## src/rtl/lcg_stim_sequencer.sv

```systemverilog
// LCG-driven stimulus sequencer: fills IN_W-bit vectors one 32-bit chunk per clock,
// presents them over valid/ready, and folds each DUT response into a rotating signature.
module lcg_stim_sequencer #(
    parameter int unsigned IN_W  = 140,
    parameter int unsigned OUT_W = 159,
    parameter int unsigned CNT_W = 32
) (
    input  logic             clk,
    input  logic             rst,
    input  logic             start,
    input  logic [31:0]      seed,
    input  logic [CNT_W-1:0] cycles,
    output logic [IN_W-1:0]  stim,
    output logic             stim_valid,
    input  logic             stim_ready,
    input  logic [OUT_W-1:0] dut_out,
    output logic [31:0]      sig,
    output logic [CNT_W:0]   vec_count,
    output logic             busy,
    output logic             done
);
    localparam int unsigned NCHUNK = (IN_W + 31) / 32;
    localparam int unsigned OCHUNK = (OUT_W + 31) / 32;
    localparam int unsigned KW     = (NCHUNK > 1) ? $clog2(NCHUNK) : 1;
    localparam logic [KW-1:0] K_LAST = KW'(NCHUNK - 1);

    typedef enum logic [1:0] {S_IDLE, S_FILL, S_PRESENT, S_DONE} state_e;

    state_e           state_q, state_d;
    logic [31:0]      rng_q, rng_d, rng_next;
    logic [IN_W-1:0]  shadow_q, shadow_d, stim_q, stim_d, chunk_ins, chunk_msk, filled;
    logic [31:0]      sig_q, sig_d, fold;
    logic [CNT_W:0]   cnt_q, cnt_d;
    logic [CNT_W-1:0] cycles_q, cycles_d;
    logic [KW-1:0]    k_q, k_d;
    logic [OCHUNK*32-1:0] out_pad;
    logic             last_chunk, last_vec;

    assign rng_next   = rng_q * 32'h41C6_4E6D + 32'h0000_3039;
    assign last_chunk = (k_q == K_LAST);
    assign last_vec   = (cnt_q == {1'b0, cycles_q});

    // Zero-extended widening drops the bits of the last chunk that fall beyond IN_W.
    assign chunk_ins = IN_W'(rng_next) << (32 * k_q);
    assign chunk_msk = IN_W'(32'hFFFF_FFFF) << (32 * k_q);
    assign filled    = (shadow_q & ~chunk_msk) | chunk_ins;

    always_comb begin
        fold    = '0;
        out_pad = (OCHUNK * 32)'(dut_out);
        for (int unsigned c = 0; c < OCHUNK; c++) begin
            fold    = fold ^ out_pad[31:0];
            out_pad = out_pad >> 32;
        end
    end

    always_ff @(posedge clk or posedge rst) begin
        if (rst) begin
            state_q  <= S_IDLE;
            rng_q    <= '0;
            shadow_q <= '0;
            stim_q   <= '0;
            sig_q    <= '0;
            cnt_q    <= '0;
            cycles_q <= '0;
            k_q      <= '0;
        end else begin
            state_q  <= state_d;
            rng_q    <= rng_d;
            shadow_q <= shadow_d;
            stim_q   <= stim_d;
            sig_q    <= sig_d;
            cnt_q    <= cnt_d;
            cycles_q <= cycles_d;
            k_q      <= k_d;
        end
    end

    always_comb begin
        state_d = state_q;
        unique case (state_q)
            S_IDLE, S_DONE: if (start) state_d = S_FILL;
            S_FILL:         if (last_chunk) state_d = S_PRESENT;
            S_PRESENT:      if (stim_ready) state_d = last_vec ? S_DONE : S_FILL;
            default:        state_d = S_IDLE;
        endcase
    end

    always_comb begin
        rng_d    = rng_q;
        shadow_d = shadow_q;
        stim_d   = stim_q;
        sig_d    = sig_q;
        cnt_d    = cnt_q;
        cycles_d = cycles_q;
        k_d      = k_q;
        unique case (state_q)
            S_IDLE, S_DONE: begin
                if (start) begin
                    rng_d    = seed;
                    cycles_d = cycles;
                    sig_d    = '0;
                    cnt_d    = '0;
                    k_d      = '0;
                end
            end
            S_FILL: begin
                rng_d    = rng_next;
                shadow_d = filled;
                k_d      = k_q + KW'(1);
                if (last_chunk) stim_d = filled;
            end
            S_PRESENT: begin
                if (stim_ready) begin
                    sig_d = {sig_q[30:0], sig_q[31]} ^ fold;
                    cnt_d = cnt_q + (CNT_W + 1)'(1);
                    k_d   = '0;
                end
            end
            default: ;
        endcase
    end

    always_comb begin
        stim_valid = (state_q == S_PRESENT);
        busy       = (state_q == S_FILL) || (state_q == S_PRESENT);
        done       = (state_q == S_DONE);
    end

    assign stim      = stim_q;
    assign sig       = sig_q;
    assign vec_count = cnt_q;

endmodule

```

## config.mk

```make
export PLATFORM = ihp-sg13g2
export DESIGN_NAME = lcg_stim_sequencer
export DESIGN_NICKNAME = d
export VERILOG_FILES = /design/src/rtl/lcg_stim_sequencer.sv
export SDC_FILE = /design/constraint.sdc
export NUM_CORES = 2
export LEC_CHECK = 0
export ABC_AREA = 1
export BUFFER_PORTS_ARGS = -buffer_cell sg13g2_buf_2
export CAP_MARGIN = 30
export CORE_MARGIN = 25
export CORE_UTILIZATION = 54
export CTS_CLUSTER_DIAMETER = 60
export CTS_CLUSTER_SIZE = 4
export DETAILED_ROUTE_END_ITERATION = 10
export PLACE_DENSITY_LB_ADDON = 0.2
export SLEW_MARGIN = 5
export SYNTH_ARGS = -nofsm -noshare
export SYNTH_HDL_FRONTEND = slang
export SYNTH_SLANG_ARGS = --single-unit
```

## constraint.sdc

```tcl
create_clock -name clk -period 9.9 [get_ports clk]
set_input_delay 2.97 -clock clk [delete_from_list [all_inputs] [get_ports clk]]
set_output_delay 2.97 -clock clk [all_outputs]
set_load 0.005 [all_outputs]
```

==> impl_summary.txt <==
----------------------------------------------------
[GRT]
  Number of global-route vias before repair ... 26300
  GRT overflow ... 0
  Maximum number of pins on one net before global-route repair ... 17
  Wire length of the first global-routing pass ... between 150000 and 200000 um
  Overall routing resource usage ... between 10% and 20%
  Initial antenna violation count ... 0

[Floorplanning]
  I/O pin count ... between 400 and 500
  DIE WIDTH ... around 360 um
  Core region area ... approximately 95000 sq um
  Height of the chip ... 361 um
  Tapcell Cnt ... 0
  Initial Util ... ~55%
  Area of the die ... 130000 sq um
  Placement Rows ... between 80 and 90

[CTS]
  Clock root buffer ... buf_16
  CTS tree ... done
  Worst-skew pair later-pin latency ... roughly 350 ps
  Post-CTS Hold Buffers ... 0
  Clock Sink Count ... 402
  Clock Tree Buf Depth ... 3
  Resize count post-CTS ... 0
  H-tree levels ... 4
  Clock slew at the register clock pins of the worst setup and hold paths ... about 20 ps
  Total clock buffers created by CTS ... approximately 120
  Setup Fix Bufs, Post-CTS ... 0

[Synth]
  Number of warnings printed during yosys synthesis ... 1
  Synth unique cells ... 36
  Dominant combinational cell family by area after synthesis ... simple AND/OR/NAND/NOR gates
  Post-synth design cell area ... 52200 sq um
  XOR/XNOR share of the synthesized area ... roughly 17%
  Post-synthesis share of cell area spent on and, or, nand and nor gates ... around 22%
  Synthesized netlist net count ... approximately 4000
  Post-synthesis register bit count ... approximately 400
  Share of synthesized area occupied by flip-flops and latches ... between 30% and 40%
  Cells after Synth ... ~3700
  Multiplexer share of the synthesized area ... less than 1%
  Average footprint of a synthesized cell ... around 14 sq um
  Compound-cell area share of the yosys netlist ... 13.7%

[Timing]
  Final Hold Vio Count ... 0
  Hold slack ... between 200 and 300 ps
  Fin crit share ... around half
  FMAX ... 210 MHz
  Slew at the pin closest to its max-slew limit ... 636 ps
  Final critical delay including setup and external delays ... around 4800 ps
  Setup Skew ... 24.8 ps
  Worst-case headroom to the max-slew limit ... between 70% and 80%
  Pins over their fanout limit ... 1
  RSZ-0062 raised after global routing ... no
  Sum of negative setup slack ... 0 ps
  Final setup viols ... 0
  Number of max-slew violations in the final report ... 0

[Routing]
  DRC ... 0
  Count of TritonRoute iterations in the first routing pass ... 5
  DRT Wirelength ... between 100000 and 150000 um
  Metal2 Routed Length ... around 60000 um
  Metal3 wirelength from detailed routing ... ~63000 um
  Number of DRC markers after the initial detailed-route iteration ... 1424
  Number of routed nets with antenna violations ... 0
  Length of routed Metal4 wiring ... slightly below 4000 um
  Wire length per cell ... 28.9 um
  Via density per instance ... approximately 6.0
  Via count of the routed design ... around 26000

[Run status]
  Failing checks ... fanout limit
  Outcome ... complete, but fails checks

[Finish]
  Sequential cell area ... 19700 sq um
  Post-route design area ... slightly above 60000 sq um
  Layout area overhead ... 16.9%
  Number of fill cells in the layout ... about 4900
  # nets final ... approximately 4600
  Fraction of layout instances using a drive strength above 1 ... between 10% and 20%
  Footprint of the multi-input gates ... 27800 sq um
  Count of inserted antenna diode cells ... 0
  Final non-filler cell total ... approximately 4300

[Worst setup path]
  Worst Path Required ... 10110 ps
  Setup slack of the worst register-to-register path ... 5140 ps
  Endpoint arrival time on the critical path ... about 5000 ps
  Number of buffers and inverters on the critical path ... 1
  Setup crit start kind ... flop
  Delay-heaviest family, CP ... simple AND/OR/NAND/NOR gates
  Count of cells along the worst register-to-register path ... roughly 40
  Critical path's largest stage delay ... roughly 390 ps
  Master of the slowest instance on the critical path ... xnor2_1
  Reg-to-reg startpoint ... rng_q[3]
  WS Path Type ... flop to flop
  Crit Reg-Reg Endpoint ... shadow_q[29]
  Critical path's most frequent cell ... nand2_2
  Maximum fanout encountered on the critical timing path ... 8
  Kind of end point of the critical path ... flop

[Hold path]
  Worst Hold Depth ... 2
  Worst Hold Class ... flop to flop
  Hold EP ... stim[27]
  Min-Delay Startpoint ... stim[27]

[Placement]
  Placed Instance Area ... 55200 sq um
  Placed wire-length estimate after detailed placement ... slightly above 100000 um
  Count of port buffers added during placement ... ~430
  Cell total after placement ... between 4000 and 5000
  Global placement routability congestion ... 0.631

[Job]
  Max-cap violations ... 0

----------------------------------------------------
## cell families after synthesis
logic type	after synthesis
flops	402
buf+inv	541
xor+xnor	613
compound gates	748
mux	27
simple gates	1394
## Yosys cell counts
| master | number | area share, % |
|---|---|---|
| or2_2 | 1 | 0.021 |
| buf_4 | 12 | 0.33 |
| nor3_1 | 45 | 0.78 |
| a21o_1 | 71 | 1.7 |
| dfrbpq_1 | 402 | 38 |
| a21o_2 | 1 | 0.028 |
| and2_1 | 42 | 0.73 |
| nand2b_2 | 1 | 0.028 |
| buf_1 | 124 | 1.7 |
| mux2_1 | 27 | 0.94 |
| a21oi_2 | 15 | 0.42 |
| nand4_1 | 13 | 0.27 |
| and4_1 | 1 | 0.028 |
| xnor2_1 | 384 | 11 |
| buf_8 | 37 | 1.7 |
| nor2_2 | 13 | 0.27 |
| a22oi_1 | 14 | 0.29 |
| nand2b_1 | 36 | 0.63 |
| buf_16 | 16 | 1.4 |
| nand3b_1 | 8 | 0.19 |
| nand3_1 | 168 | 2.9 |
| nand2_1 | 627 | 8.7 |
| o21ai_1 | 376 | 6.5 |
| inv_2 | 12 | 0.17 |
| nor2_1 | 268 | 3.7 |
| a221oi_1 | 1 | 0.028 |
| a21oi_1 | 270 | 4.7 |
| inv_4 | 7 | 0.15 |
| inv_1 | 319 | 3.3 |
| or2_1 | 4 | 0.069 |
| xor2_1 | 229 | 6.4 |
| nor2b_2 | 2 | 0.049 |
| nand2_2 | 87 | 1.8 |
| nor2b_1 | 72 | 1.3 |
| buf_2 | 14 | 0.24 |
| nor4_1 | 6 | 0.13 |
## worst max-delay path by stage
stage          startpoint            to  slack, ps  cells after the start
2_1_floorplan         rst   cycles_q[0]       3320                      1
3_3_place_gp          rst     rng_q[26]       5130                      9
3_5_place_dp          rst     rng_q[26]       5100                      9
4_1_cts          rng_q[3]     rng_q[29]       5210                     39
5_1_grt          rng_q[3]  shadow_q[61]       4660                     40
6_report         rng_q[3]  shadow_q[29]       5140                     41
## through the flow
stage	utilization, %	setup WS [ps]
2_1_floorplan	-	3320
3_3_place_gp	58.0	5130
3_5_place_dp	58.0	5100
4_1_cts	64.2	5210
5_1_grt	64.2	4660
6_report	64.2	5140
## sequential cells by signal, summed over array words and instances (netlist names)
signal     cells
rng_q         32
k_q            3
stim         140
state_q        2
cycles_q      32
sig           32
shadow_q     128
vec_count     33
## per-layer routing
metal	part of all wire [%]	GRT usage [%]	vias to the layer above
Metal1	-	-	13400
Metal2	47	26.5	12000
Metal3	50	22.2	588
Metal4	3.1	0.192	21
Metal5	0.14	0.0362	-
## worst reg2reg max path: cells and delay by family, from the launching register on
family | cells | stage delay [ps]
xor gates and xnor gates | 1 | 390
buffers and inverters | 1 | 180
DFF | 1 | 250
and+or+nand+nor | 37 | 3600
AOI/OAI and AO/OA | 2 | 210
## cell type report
cell class	instances	area share (%)
clock inverter	5	0.0476
inverter	338	3.12
sequential	402	32.3
clock buffer	129	9.59
multi-input combinational	2782	45.6
timing repair buffer	680	9.38
## cell usage in the layout (no fill, tap or decap), drive strengths merged
master,instances
o21ai,376
a21oi,285
and4,1
nand4,13
a22oi,14
nor2b,74
buf,809
nand2b,37
xnor2,384
a21o,72
inv,343
dfrbpq,402
nand3,168
nor3,45
nor2,281
and2,42
nor4,6
a221oi,1
xor2,229
nand3b,8
nand2,714
or2,5
mux2,27
Power is left out: the tool's default activity adds up to more than one toggle a clock period on the data nets, which glitch-free logic cannot reach.
